### config.mk
export PLATFORM = asap7
export DESIGN_NAME = control_unit_mc
export DESIGN_NICKNAME = d
export VERILOG_FILES = /design/src/rtl/uc_pkg.sv /design/src/rtl/control_unit_mc_alu_decoder.sv /design/src/rtl/control_unit_mc.sv
export SDC_FILE = /design/constraint.sdc
export NUM_CORES = 1
export LEC_CHECK = 0
export BUFFER_PORTS_ARGS = -buffer_cell BUFx2_ASAP7_75t_R
export CAP_MARGIN = 20
export CORE_ASPECT_RATIO = 0.6
export CORE_MARGIN = 1
export CORE_UTILIZATION = 25
export CORNER = TC
export CTS_BUF_LIST = BUFx4_ASAP7_75t_R
export DETAILED_ROUTE_END_ITERATION = 16
export SLEW_MARGIN = 20
export SYNTH_ARGS = -nofsm -noshare
export SYNTH_HDL_FRONTEND = slang
export SYNTH_HIERARCHICAL = 1
export SYNTH_MINIMUM_KEEP_SIZE = 0
export SYNTH_SLANG_ARGS = --single-unit
### constraint.sdc
# times in ps, capacitances in fF
create_clock -name clk -period 250 [get_ports clk]
set_clock_uncertainty 10 [all_clocks]
set_input_delay 50 -clock clk [delete_from_list [all_inputs] [get_ports clk]]
set_output_delay 50 -clock clk [all_outputs]
set_load 1 [all_outputs]
### src/rtl/uc_pkg.sv
// Shared types and encodings for the multicycle RV32I control unit.
// UC_ILLEGAL_TRAP_EN adds the HALT state used by the illegal-opcode trap.
package uc_pkg;

    typedef enum logic [3:0] {
        S_FETCH,
        S_DECODE,
        S_MEMADR,
        S_MEMREAD,
        S_MEMWB,
        S_MEMWRITE,
        S_EXECUTER,
        S_EXECUTEI,
        S_ALUWB,
        S_JAL,
        S_BEQ
`ifdef UC_ILLEGAL_TRAP_EN
        ,
        S_HALT
`endif
    } state_t;

    localparam logic [6:0] OP_LOAD   = 7'b0000011;
    localparam logic [6:0] OP_STORE  = 7'b0100011;
    localparam logic [6:0] OP_RTYPE  = 7'b0110011;
    localparam logic [6:0] OP_ITYPE  = 7'b0010011;
    localparam logic [6:0] OP_JAL    = 7'b1101111;
    localparam logic [6:0] OP_BRANCH = 7'b1100011;

    localparam logic [2:0] ALU_ADD = 3'b000;
    localparam logic [2:0] ALU_SUB = 3'b001;
    localparam logic [2:0] ALU_AND = 3'b010;
    localparam logic [2:0] ALU_OR  = 3'b011;
    localparam logic [2:0] ALU_SLT = 3'b101;

    typedef enum logic [1:0] {
        AOP_ADD   = 2'b00,
        AOP_SUB   = 2'b01,
        AOP_FUNCT = 2'b10
    } aluop_t;

    localparam logic [1:0] RES_ALUOUT    = 2'b00;
    localparam logic [1:0] RES_DATA      = 2'b01;
    localparam logic [1:0] RES_ALURESULT = 2'b10;

    localparam logic [1:0] SRCA_PC    = 2'b00;
    localparam logic [1:0] SRCA_OLDPC = 2'b01;
    localparam logic [1:0] SRCA_RD1   = 2'b10;

    localparam logic [1:0] SRCB_RD2  = 2'b00;
    localparam logic [1:0] SRCB_IMM  = 2'b01;
    localparam logic [1:0] SRCB_FOUR = 2'b10;

    localparam logic [1:0] IMM_I = 2'b00;
    localparam logic [1:0] IMM_S = 2'b01;
    localparam logic [1:0] IMM_B = 2'b10;
    localparam logic [1:0] IMM_J = 2'b11;

endpackage

### src/rtl/control_unit_mc_alu_decoder.sv
// ALU operation decoder: maps aluOp plus funct fields to an ALUControl code.
module alu_decoder
    import uc_pkg::*;
(
    input  aluop_t      alu_op,
    input  logic [2:0]  f3,
    input  logic        op5,
    input  logic        f7,
    output logic [2:0]  alu_control
);

    always_comb begin
        alu_control = ALU_ADD;
        case (alu_op)
            AOP_SUB: alu_control = ALU_SUB;
            AOP_FUNCT: begin
                case (f3)
                    3'b000:  alu_control = (op5 & f7) ? ALU_SUB : ALU_ADD;
                    3'b010:  alu_control = ALU_SLT;
                    3'b110:  alu_control = ALU_OR;
                    3'b111:  alu_control = ALU_AND;
                    default: alu_control = ALU_ADD;
                endcase
            end
            default: alu_control = ALU_ADD;
        endcase
    end

endmodule

### src/rtl/control_unit_mc.sv
// Multicycle RV32I control unit: Moore main FSM plus ALU/immediate decode.
// Defining UC_ILLEGAL_TRAP_EN adds the HALT state and the illegal output.
module control_unit_mc
    import uc_pkg::*;
(
    input  logic        clk,
    input  logic        rst_n,
    input  logic [6:0]  op,
    input  logic [2:0]  f3,
    input  logic        f7,
    input  logic        zero,
    output logic        pcWrite,
    output logic        adrSrc,
    output logic        memWrite,
    output logic        irWrite,
    output logic [1:0]  resultSrc,
    output logic [1:0]  aluSrcA,
    output logic [1:0]  aluSrcB,
    output logic [2:0]  ALUControl,
    output logic [1:0]  inmSrc,
    output logic        regWrite
`ifdef UC_ILLEGAL_TRAP_EN
    ,
    output logic        illegal
`endif
);

    state_t state, next_state;
    aluop_t alu_op;
    logic   pc_update, branch;
    logic   ir_en, mem_en, reg_en;

    always_ff @(posedge clk or negedge rst_n) begin
        if (!rst_n) state <= S_FETCH;
        else        state <= next_state;
    end

    always_comb begin
        next_state = S_FETCH;
        alu_op     = AOP_ADD;
        pc_update  = 1'b0;
        branch     = 1'b0;
        ir_en      = 1'b0;
        mem_en     = 1'b0;
        reg_en     = 1'b0;
        adrSrc     = 1'b0;
        resultSrc  = RES_ALUOUT;
        aluSrcA    = SRCA_PC;
        aluSrcB    = SRCB_RD2;
        unique case (state)
            S_FETCH: begin
                ir_en      = 1'b1;
                pc_update  = 1'b1;
                aluSrcB    = SRCB_FOUR;
                resultSrc  = RES_ALURESULT;
                next_state = S_DECODE;
            end
            S_DECODE: begin
                aluSrcA = SRCA_OLDPC;
                aluSrcB = SRCB_IMM;
                case (op)
                    OP_LOAD, OP_STORE: next_state = S_MEMADR;
                    OP_RTYPE:          next_state = S_EXECUTER;
                    OP_ITYPE:          next_state = S_EXECUTEI;
                    OP_JAL:            next_state = S_JAL;
                    OP_BRANCH:         next_state = S_BEQ;
`ifdef UC_ILLEGAL_TRAP_EN
                    default:           next_state = S_HALT;
`else
                    default:           next_state = S_FETCH;
`endif
                endcase
            end
            S_MEMADR: begin
                aluSrcA    = SRCA_RD1;
                aluSrcB    = SRCB_IMM;
                next_state = op[5] ? S_MEMWRITE : S_MEMREAD;
            end
            S_MEMREAD: begin
                adrSrc     = 1'b1;
                next_state = S_MEMWB;
            end
            S_MEMWB: begin
                resultSrc = RES_DATA;
                reg_en    = 1'b1;
            end
            S_MEMWRITE: begin
                adrSrc = 1'b1;
                mem_en = 1'b1;
            end
            S_EXECUTER: begin
                aluSrcA    = SRCA_RD1;
                alu_op     = AOP_FUNCT;
                next_state = S_ALUWB;
            end
            S_EXECUTEI: begin
                aluSrcA    = SRCA_RD1;
                aluSrcB    = SRCB_IMM;
                alu_op     = AOP_FUNCT;
                next_state = S_ALUWB;
            end
            S_ALUWB: reg_en = 1'b1;
            S_JAL: begin
                aluSrcA    = SRCA_OLDPC;
                aluSrcB    = SRCB_FOUR;
                pc_update  = 1'b1;
                next_state = S_ALUWB;
            end
            S_BEQ: begin
                aluSrcA = SRCA_RD1;
                alu_op  = AOP_SUB;
                branch  = 1'b1;
            end
`ifdef UC_ILLEGAL_TRAP_EN
            S_HALT: next_state = S_HALT;
`endif
            default: next_state = S_FETCH;
        endcase
    end

    // Reset gates the enables combinationally so nothing writes once it asserts.
    assign pcWrite  = rst_n & (pc_update | (branch & zero));
    assign irWrite  = rst_n & ir_en;
    assign memWrite = rst_n & mem_en;
    assign regWrite = rst_n & reg_en;

`ifdef UC_ILLEGAL_TRAP_EN
    assign illegal = (state == S_HALT);
`endif

    always_comb begin
        inmSrc = IMM_I;
        case (op)
            OP_STORE:  inmSrc = IMM_S;
            OP_BRANCH: inmSrc = IMM_B;
            OP_JAL:    inmSrc = IMM_J;
            default:   inmSrc = IMM_I;
        endcase
    end

    alu_decoder u_alu_dec (
        .alu_op      (alu_op),
        .f3          (f3),
        .op5         (op[5]),
        .f7          (f7),
        .alu_control (ALUControl)
    );

endmodule
==> results of run 1 <==
## cell usage after synthesis, drive strengths merged
cell,number,area share (%)
AND3,13,15
DFFASRHQN,4,20
AND4,8,11
NOR2,1,1.1
AO21,8,9.2
INV,13,8.2
BUF,4,6.7
XOR2,2,4.2
AO221,1,2.1
NAND2,1,1.1
AO32,2,3.3
AND5,2,3.1
XNOR2,1,2.3
OA21,2,2.7
TIEHI,1,0.57
AND2,7,8.8
## final timing paths
check                         start             to  slack (ps)
max                        state[1]  ALUControl[0]         -61
min                           rst_n       state[2]           9
max reg2reg                state[1]       state[0]         0.3
min reg2reg                state[2]       state[0]          96
max in group asynchronous     rst_n       state[0]         210
min in group clk              op[5]       state[1]          42
## layout make-up
cell class	count	area (µm²)
fill	166	15.2
multi-input combinational	48	5.26
timing repair buffer	52	4.61
sequential	4	1.52
tap	30	0.875
inverter	13	0.700
clock buffer	3	0.306
tie	4	0.175
## worst reg2reg max path: cells and delay by family (launching register included)
kind                   cells  stage delay (ps)
AO/OA/AOI/OAI              1               30
buffers and inverters      3               66
flip-flops                 1               68
AND/OR/NAND/NOR            2               59
## cells by family after synthesis
family,count (synthesis)
DFF,4
AOI/OAI and AO/OA,13
other,1
xor gates and xnor gates,3
and+or+nand+nor,32
buffers and inverters,17
## metrics by stage
| stage | setup TNS, ps | instances | worst slack, ps | utilization [%] | area, µm² |
|---|---|---|---|---|---|
| CTS | -526 | 150 | -59.6 | 44.9 | 12.9 |
| floorplan | -0.705 | 73 | -0.705 | - | 7.79 |
| detailed placement | -29.0 | 139 | -13.3 | 39.2 | 11.2 |
| finish | -537 | 154 | -60.6 | 46.9 | 13.4 |
| global route | -609 | 154 | -65.8 | 46.9 | 13.4 |
| global placement | -24.7 | 139 | -11.3 | 39.2 | 11.2 |
## per-layer routing
metal,track usage (%),vias up,share of wire [%]
M5,3.50,0,6.7
M2,11.0,431,44
M6,0,0,0
M4,1.11,16,6.7
M1,-,348,-
M7,0,-,0
M3,7.94,52,41
## repair_timing
item | 4_1_cts | 5_1_grt
pin swaps | 10 | 5
resized for setup | 18 | 6
endpoints found under the hold margin | 4 | 0
hold buffers | 1 | 0
setup endpoints to repair | 14 | 16
setup buffers | 7 | 5
## power by group
| part | total [mW] | internal, mW | switching [mW] |
|---|---|---|---|
| sequential | 0.0200 | 0.0178 | 0.00221 |
| combinational | 0.131 | 0.0811 | 0.0496 |
| clock | 0.0286 | 0.0213 | 0.00736 |
| total | 0.179 | 0.120 | 0.0592 |
==> flow_summary.json, run 1 <==
{
  "initial_core_util_pct": 26.6,
  "synth_seq_cells": 4,
  "cts_tree": "built",
  "drt_iter0_markers": 9,
  "p_leak_nw": 15.2,
  "seq_area_frac_synth_pct": 19.9,
  "synth-xor-area-share_pct": 6.51,
  "wl_m4_um": 15,
  "largest_reg_flops": 4,
  "boundaryPins": 30,
  "clock-sinks": 4,
  "rows": 15,
  "drc": 0,
  "wl_m2_um": 100,
  "crit_fanout": 4,
  "layout_commonest_cell": "BUFx3",
  "area_growth_pct": 76.6,
  "synth_compound_area_share_pct": 17.2,
  "min_period_over_period_pct": 124,
  "ir_drop_mv": 2.14,
  "crit_type": "reg2out",
  "syn_inst": 70,
  "fin_nets": 140,
  "place_hpwl_um": 169,
  "syn_avg_cell_area_um2": 0.109,
  "rsz0062_at_grt": "yes",
  "path_delay_family": "flip-flops",
  "wl_m3_um": 93,
  "grt_pass1_vias": 806,
  "crit_path_cell_trace": "INVx4, AND4x2, INVx2, AND4x1, AO221x2, BUFx3",
  "synthAdderAreaFrac_pct": 0,
  "vias": 847,
  "power_density_mw_per_mm2": 13300,
  "n_antenna_cell": 0,
  "fin_worst_hold_slack_ps": 8.91,
  "clock_path_buffers": 2,
  "tightest_slew_ps": 42.3,
  "wl_per_cell_um": 1.46,
  "crit_cells": 6,
  "cp_slowest_cell": "DFFASRHQNx1",
  "cts.clk_slew.worst_paths_ps": 10,
  "cts_max_level": 1,
  "first_pass_iters": 3,
  "die_y_um": 6.27,
  "worstSetupStartpointType": "flop",
  "grt_pass1_wl_um": 352,
  "clock.fmax_mhz": 3220,
  "path_buf_inv": 3,
  "synth_area_um2": 7.61,
  "drv_cap": 0,
  "clk_latency_ps": 44,
  "total_power_mw": 0.179,
  "gp_congestion": 0.500,
  "synth_comb_area_leader": "simple AND/OR/NAND/NOR gates",
  "crit_required_ps": 190,
  "finalHoldViolCount": 0,
  "setup_viol_count_final": 14,
  "track_usage_pct": 4.73,
  "regMostFlops": "state",
  "status": "finished with violations",
  "dieArea_um2": 57.2,
  "grt_max_degree": 9,
  "synth_cell_types": 22,
  "fin_crit_ps": 311,
  "cts-buffers-inserted": 3,
  "endpoint_kind": "output pin",
  "cp_slowest_stage_delay_ps": 70,
  "die_w_um": 9.12,
  "drt-total-wl_um": 225,
  "slew_viol_final": 0,
  "final_cell_mix": "BUFx3, BUFx2, AND3x1",
  "critPathArrivalTime_ps": 251,
  "io_buffers": 29,
  "core_area_um2": 28.6,
  "reg2regPathDepth": 6,
  "ant_nets": 0,
  "synth_simple_gate_area_share_pct": 40.8,
  "setup_slack_ps": -60.6,
  "yosys_warnings": 33,
  "cts_root_buffer": "BUFx4",
  "drive_gt1_share_pct": 65.3,
  "top_regs": "state (4)",
  "avgViaCountPerCell": 5.50,
  "slew_headroom_pct": 86.8,
  "hp-class": "in2async",
  "violations": "setup timing",
  "grt-ovfl-total": 0
}
(Power assumes the default switching activity.)
==> run 2, diff against run 1 <==
--- a/config.mk
+++ b/config.mk
@@ -13,6 +13,7 @@
 export CORNER = TC
 export CTS_BUF_LIST = BUFx4_ASAP7_75t_R
 export DETAILED_ROUTE_END_ITERATION = 16
+export PLACE_DENSITY_LB_ADDON = 0.05
 export SLEW_MARGIN = 20
 export SYNTH_ARGS = -nofsm -noshare
 export SYNTH_HDL_FRONTEND = slang
==> run 2 against run 1 <==
  * The flow still finishes with violations (setup timing)
  * Power is 5.7% higher
  * Cell area increased by 3.0%
  * Via count shrank 0.83%
  * Critical path depth unchanged
  * Maximum frequency is essentially flat
  * Routed wire length down 1.8%
  * Die area unchanged
  * Cell count is 0.65% higher
  * Setup slack improved by 0.057 ps
  * Sequential share of layout area fell by 0.33 points
==> flow_summary.json, run 2 (same netlist as run 1, synthesis figures left out) <==
{
  "dieArea_um2": 57.2,
  "clock.fmax_mhz": 3220,
  "slew_viol_final": 0,
  "status": "finished with violations",
  "rsz0062_at_grt": "yes",
  "crit_path_cell_trace": "INVx2, AND4x2, INVx2, AND4x1, AO221x2, BUFx3",
  "regMostFlops": "state",
  "min_period_over_period_pct": 124,
  "ant_nets": 0,
  "initial_core_util_pct": 26.6,
  "crit_top_cell": "INVx2",
  "crit_type": "reg2out",
  "largest_reg_flops": 4,
  "place_hpwl_um": 174,
  "slew_headroom_pct": 84.8,
  "io_buffers": 29,
  "hp-class": "in2async",
  "reg2regPathDepth": 6,
  "cp_slowest_cell": "DFFASRHQNx1",
  "drt-total-wl_um": 221,
  "first_pass_iters": 3,
  "avgViaCountPerCell": 5.42,
  "violations": "setup timing",
  "cts_max_level": 1,
  "grt_pass1_wl_um": 351,
  "finalSetupTns_ps": -546,
  "setup_viol_count_final": 14,
  "die_y_um": 6.27,
  "rows": 15,
  "core_area_um2": 28.6,
  "busiest_layer": "M2",
  "worstSetupStartpointType": "flop",
  "clock_path_buffers": 2,
  "cts_root_buffer": "BUFx4",
  "cp_slowest_stage_delay_ps": 72,
  "cts-buffers-inserted": 3,
  "setup_slack_ps": -60.6,
  "finalHoldViolCount": 0,
  "use_m4_pct": 1.73,
  "power_density_mw_per_mm2": 13700,
  "top_regs": "state (4)",
  "use_m2_pct": 9.75,
  "cts.clk_slew.worst_paths_ps": 10,
  "crit_fanout": 4,
  "clk_latency_ps": 44,
  "fill_cells": 173,
  "clock-sinks": 4,
  "ir_drop_mv": 2.70,
  "total_power_mw": 0.190,
  "n_antenna_cell": 0,
  "die_w_um": 9.12,
  "area_growth_pct": 82.0,
  "grt-ovfl-total": 0,
  "tightest_slew_ps": 48.7,
  "wl_per_cell_um": 1.43,
  "track_usage_pct": 4.82,
  "vias": 840,
  "fin_crit_ps": 311,
  "endpoint_kind": "output pin",
  "drive_gt1_share_pct": 67.2,
  "grt_pass1_vias": 875,
  "grt_max_degree": 10,
  "boundaryPins": 30,
  "cts_tree": "built",
  "gp_congestion": 0.473,
  "critPathArrivalTime_ps": 251,
  "final_cell_mix": "BUFx3, BUFx2, AND3x1",
  "fin_nets": 141,
  "drt_iter0_markers": 19,
  "drv_cap": 0,
  "crit_required_ps": 190,
  "drc": 0,
  "p_leak_nw": 15.4,
  "layout_commonest_cell": "BUFx3",
  "grt_util_m3_pct": 8.77
}
run 2: final timing paths:
kind	startpoint	to	slack [ps]
min in group clk	op[4]	state[2]	40
max in group asynchronous	rst_n	state[3]	209
hold reg to reg	state[3]	state[0]	100
hold / removal	rst_n	state[1]	9
setup / recovery	state[3]	ALUControl[0]	-61
setup reg to reg	state[0]	state[0]	4
run 2: metal layers:
layer | vias to the layer above | routed length [µm]
M1 | 350 | -
M2 | 427 | 93
M3 | 44 | 97
M4 | 19 | 13
M5 | 0 | 17
M6 | 0 | 0
M7 | - | 0
run 2: worst max-delay path: cells and delay by family (launching register included):
family | cells | cell delay, ps
compound gates | 1 | 35
buf+inv | 3 | 44
flops | 1 | 72
simple gates | 2 | 55
run 2: final cells by class:
type / count / area (µm²) / area share, %
multi-input cells: 48 / 5.61 / 40.5
flip-flops and latches: 4 / 1.52 / 10.9
well taps: 30 / 0.875 / 6.32
clock buffers: 3 / 0.306 / 2.21
tie cells: 4 / 0.175 / 1.26
repair buffers: 53 / 4.67 / 33.7
inverters: 13 / 0.700 / 5.05
run 2: repair_timing:
| action | CTS | global route |
|---|---|---|
| pin swaps | 7 | 2 |
| cloned | 0 | 0 |
| endpoints found under the setup margin | 14 | 15 |
| gates resized for setup | 22 | 3 |
| hold endpoints to repair | 4 | 0 |
| setup buffers | 10 | 1 |
| hold buffers | 1 | 0 |
run 2: per-stage QoR:
| step | setup slack, ps | utilization, % | instances | hold WS [ps] | area, µm² |
|---|---|---|---|---|---|
| floorplan | -0.705 | - | 73 | 18.8 | 7.79 |
| global placement | -13.1 | 39.7 | 140 | 39.6 | 11.4 |
| detailed placement | -14.2 | 39.7 | 140 | 39.7 | 11.4 |
| CTS | -58.5 | 47.2 | 154 | 9.14 | 13.5 |
| global route | -66.3 | 48.3 | 155 | 10.5 | 13.9 |
| finish | -60.6 | 48.3 | 155 | 8.68 | 13.9 |
run 2: where the power goes:
| part | leakage, nW | switching (mW) | internal, mW | total (mW) |
|---|---|---|---|---|
| clock network | 0.358 | 0.00706 | 0.0213 | 0.0283 |
| logic | 14.4 | 0.0494 | 0.0894 | 0.139 |
| registers | 0.606 | 0.00465 | 0.0178 | 0.0225 |
==> run 3, diff against run 2 <==
--- a/config.mk
+++ b/config.mk
@@ -13,7 +13,7 @@
 export CORNER = TC
 export CTS_BUF_LIST = BUFx4_ASAP7_75t_R
 export DETAILED_ROUTE_END_ITERATION = 16
-export PLACE_DENSITY_LB_ADDON = 0.05
+export PLACE_DENSITY = 0.63
 export SLEW_MARGIN = 20
 export SYNTH_ARGS = -nofsm -noshare
 export SYNTH_HDL_FRONTEND = slang
==> run 3 against run 2 <==
  * The run still ends with setup timing unresolved
  * Clock-buffer cell count unchanged
  * First-iteration DRC count up 26%
  * Sequential cell count unchanged
  * Global-route usage down 0.20 points
  * Clock power about the same
  * Non-clock buffer count down 5
  * Maximum frequency up 0.87%
  * Sequential power down 8%
  * Routed wire length down 0.90%
  * Die area unchanged
  * Largest cell class unchanged
==> flow_summary.json, run 3 (same netlist as run 1, synthesis figures left out) <==
{
  "gp_congestion": 0.478,
  "cts-buffers-inserted": 3,
  "cts_tree": "built",
  "final_area_um2": 13.1,
  "wl_m4_um": 24,
  "boundaryPins": 30,
  "fin_crit_ps": 308,
  "tightest_slew_ps": 41.4,
  "setup_viol_count_final": 15,
  "ant_nets": 0,
  "power_density_mw_per_mm2": 12800,
  "ir_drop_mv": 2.57,
  "use_m4_pct": 1.52,
  "ff2ff_setup_slack_ps": -4,
  "place_hpwl_um": 169,
  "use_m2_pct": 10.0,
  "p_seq_share_pct": 12.4,
  "regMostFlops": "state",
  "die_w_um": 9.12,
  "first_pass_iters": 2,
  "cp-endpoint": "ALUControl[0]",
  "clkPwrFrac_pct": 17.0,
  "drive_gt1_share_pct": 64.2,
  "vias": 885,
  "fin_worst_hold_slack_ps": 9.10,
  "area_growth_pct": 71.8,
  "p_int_mw": 0.110,
  "grt-ovfl-total": 0,
  "crit_required_ps": 190,
  "hp-class": "in2async",
  "track_usage_pct": 4.62,
  "clock.fmax_mhz": 3250,
  "p_sw_share_pct": 34.0,
  "busiest_layer": "M2",
  "clock_path_buffers": 2,
  "stdcell_count": 150,
  "dieArea_um2": 57.2,
  "reg2regPathDepth": 7,
  "status": "finished with violations",
  "p_leak_nw": 14.7,
  "clock-sinks": 4,
  "total_power_mw": 0.167,
  "clk_latency_ps": 44,
  "fill_cells": 154,
  "finalSetupTns_ps": -561,
  "fin_nets": 136,
  "fin_util_pct": 45.6,
  "top_regs": "state (4)",
  "r2r_start": "state[3]",
  "avgViaCountPerCell": 5.90,
  "grt_max_degree": 10,
  "dpl_worst_slack_ps": -12.3,
  "n_antenna_cell": 0,
  "power_switching_mw": 0.0568,
  "rsz0062_at_grt": "yes",
  "min_period_over_period_pct": 123,
  "io_buffers": 29,
  "die_y_um": 6.27,
  "reg2reg_to": "state[0]",
  "placed_cells": 136,
  "grt_util_m3_pct": 8.05,
  "multi_input_area_um2": 5.26,
  "drc": 0,
  "crit_fanout": 4,
  "wl_m2_um": 79,
  "slew_viol_final": 0,
  "crit_type": "reg2out",
  "cts_max_level": 1,
  "endpoint_kind": "output pin",
  "seq_area_um2": 1.52,
  "initial_core_util_pct": 26.6,
  "rows": 15,
  "worstSetupStartpointType": "flop",
  "violations": "setup timing",
  "largest_reg_flops": 4,
  "grt_pass1_vias": 796,
  "drt_iter0_markers": 24,
  "slew_headroom_pct": 87.1,
  "setup_slack_ps": -57.9,
  "drt-total-wl_um": 219,
  "power_frac_comb_pct": 70.6,
  "drv_cap": 0,
  "layout_commonest_cell": "BUFx3",
  "finalHoldViolCount": 0,
  "cts_root_buffer": "BUFx4",
  "dpl_cell_area_um2": 11.0,
  "wl_m3_um": 96,
  "final_cell_mix": "BUFx3, BUFx2, AND3x1",
  "core_area_um2": 28.6,
  "wl_per_cell_um": 1.46,
  "grt_pass1_wl_um": 347,
  "critPathArrivalTime_ps": 248,
  "critPathLaunch": "state[1]",
  "cts.clk_slew.worst_paths_ps": 10
}
==> run 3: final cells by class <==
cell class                      count  area share (%)
Clock buffer                        3            2.34
Inverter                           13            5.24
Timing Repair Buffer               48            32.6
Sequential cell                     4            11.6
Tap cell                           30            6.69
Multi-Input combinational cell     48            40.2
Tie cell                            4            1.34
==> run 3: power groups by stage <==
stage | registers (mW) | clock network (mW) | logic, mW
final | 0.0207 | 0.0285 | 0.118
after global placement | 0.0210 | 0 | 0.0960
after global routing | 0.0209 | 0.0295 | 0.123
after CTS | 0.0206 | 0.0286 | 0.108
after floorplan | 0.0216 | 0 | 0.0602
after detailed placement | 0.0210 | 0 | 0.0959
==> run 3: what timing repair did <==
item | 4_1_cts | 5_1_grt
hold endpoints to repair | 4 | 0
hold buffers | 1 | 0
pin swaps | 6 | 7
gates resized for setup | 14 | 7
setup buffers | 8 | 2
endpoints found under the setup margin | 14 | 16
==> run 3: worst max-delay path, stage by stage (launching register included) <==
cell and delay (ps):
DFFASRHQNx1 70, INVx4 13, AND4x2 40, INVx2 12, AND4x1 16, AO221x2 34, BUFx3 19
==> run 3: how the worst min path moves through the flow <==
| stage | startpoint | to | slack, ps | cells past startpoint |
|---|---|---|---|---|
| after floorplan | rst_n | state[0] | 19 | 0 |
| after global placement | rst_n | state[2] | 39 | 1 |
| after detailed placement | rst_n | state[2] | 39 | 1 |
| after CTS | rst_n | state[2] | 9 | 2 |
| after global routing | rst_n | state[2] | 9 | 2 |
| final | rst_n | state[2] | 9 | 2 |
==> run 3: routing by layer <==
layer | share of wire (%) | up-vias
M1 | - | 341
M2 | 36 | 453
M3 | 44 | 70
M4 | 11 | 21
M5 | 8.2 | 0
M6 | 0 | 0
M7 | 0 | -
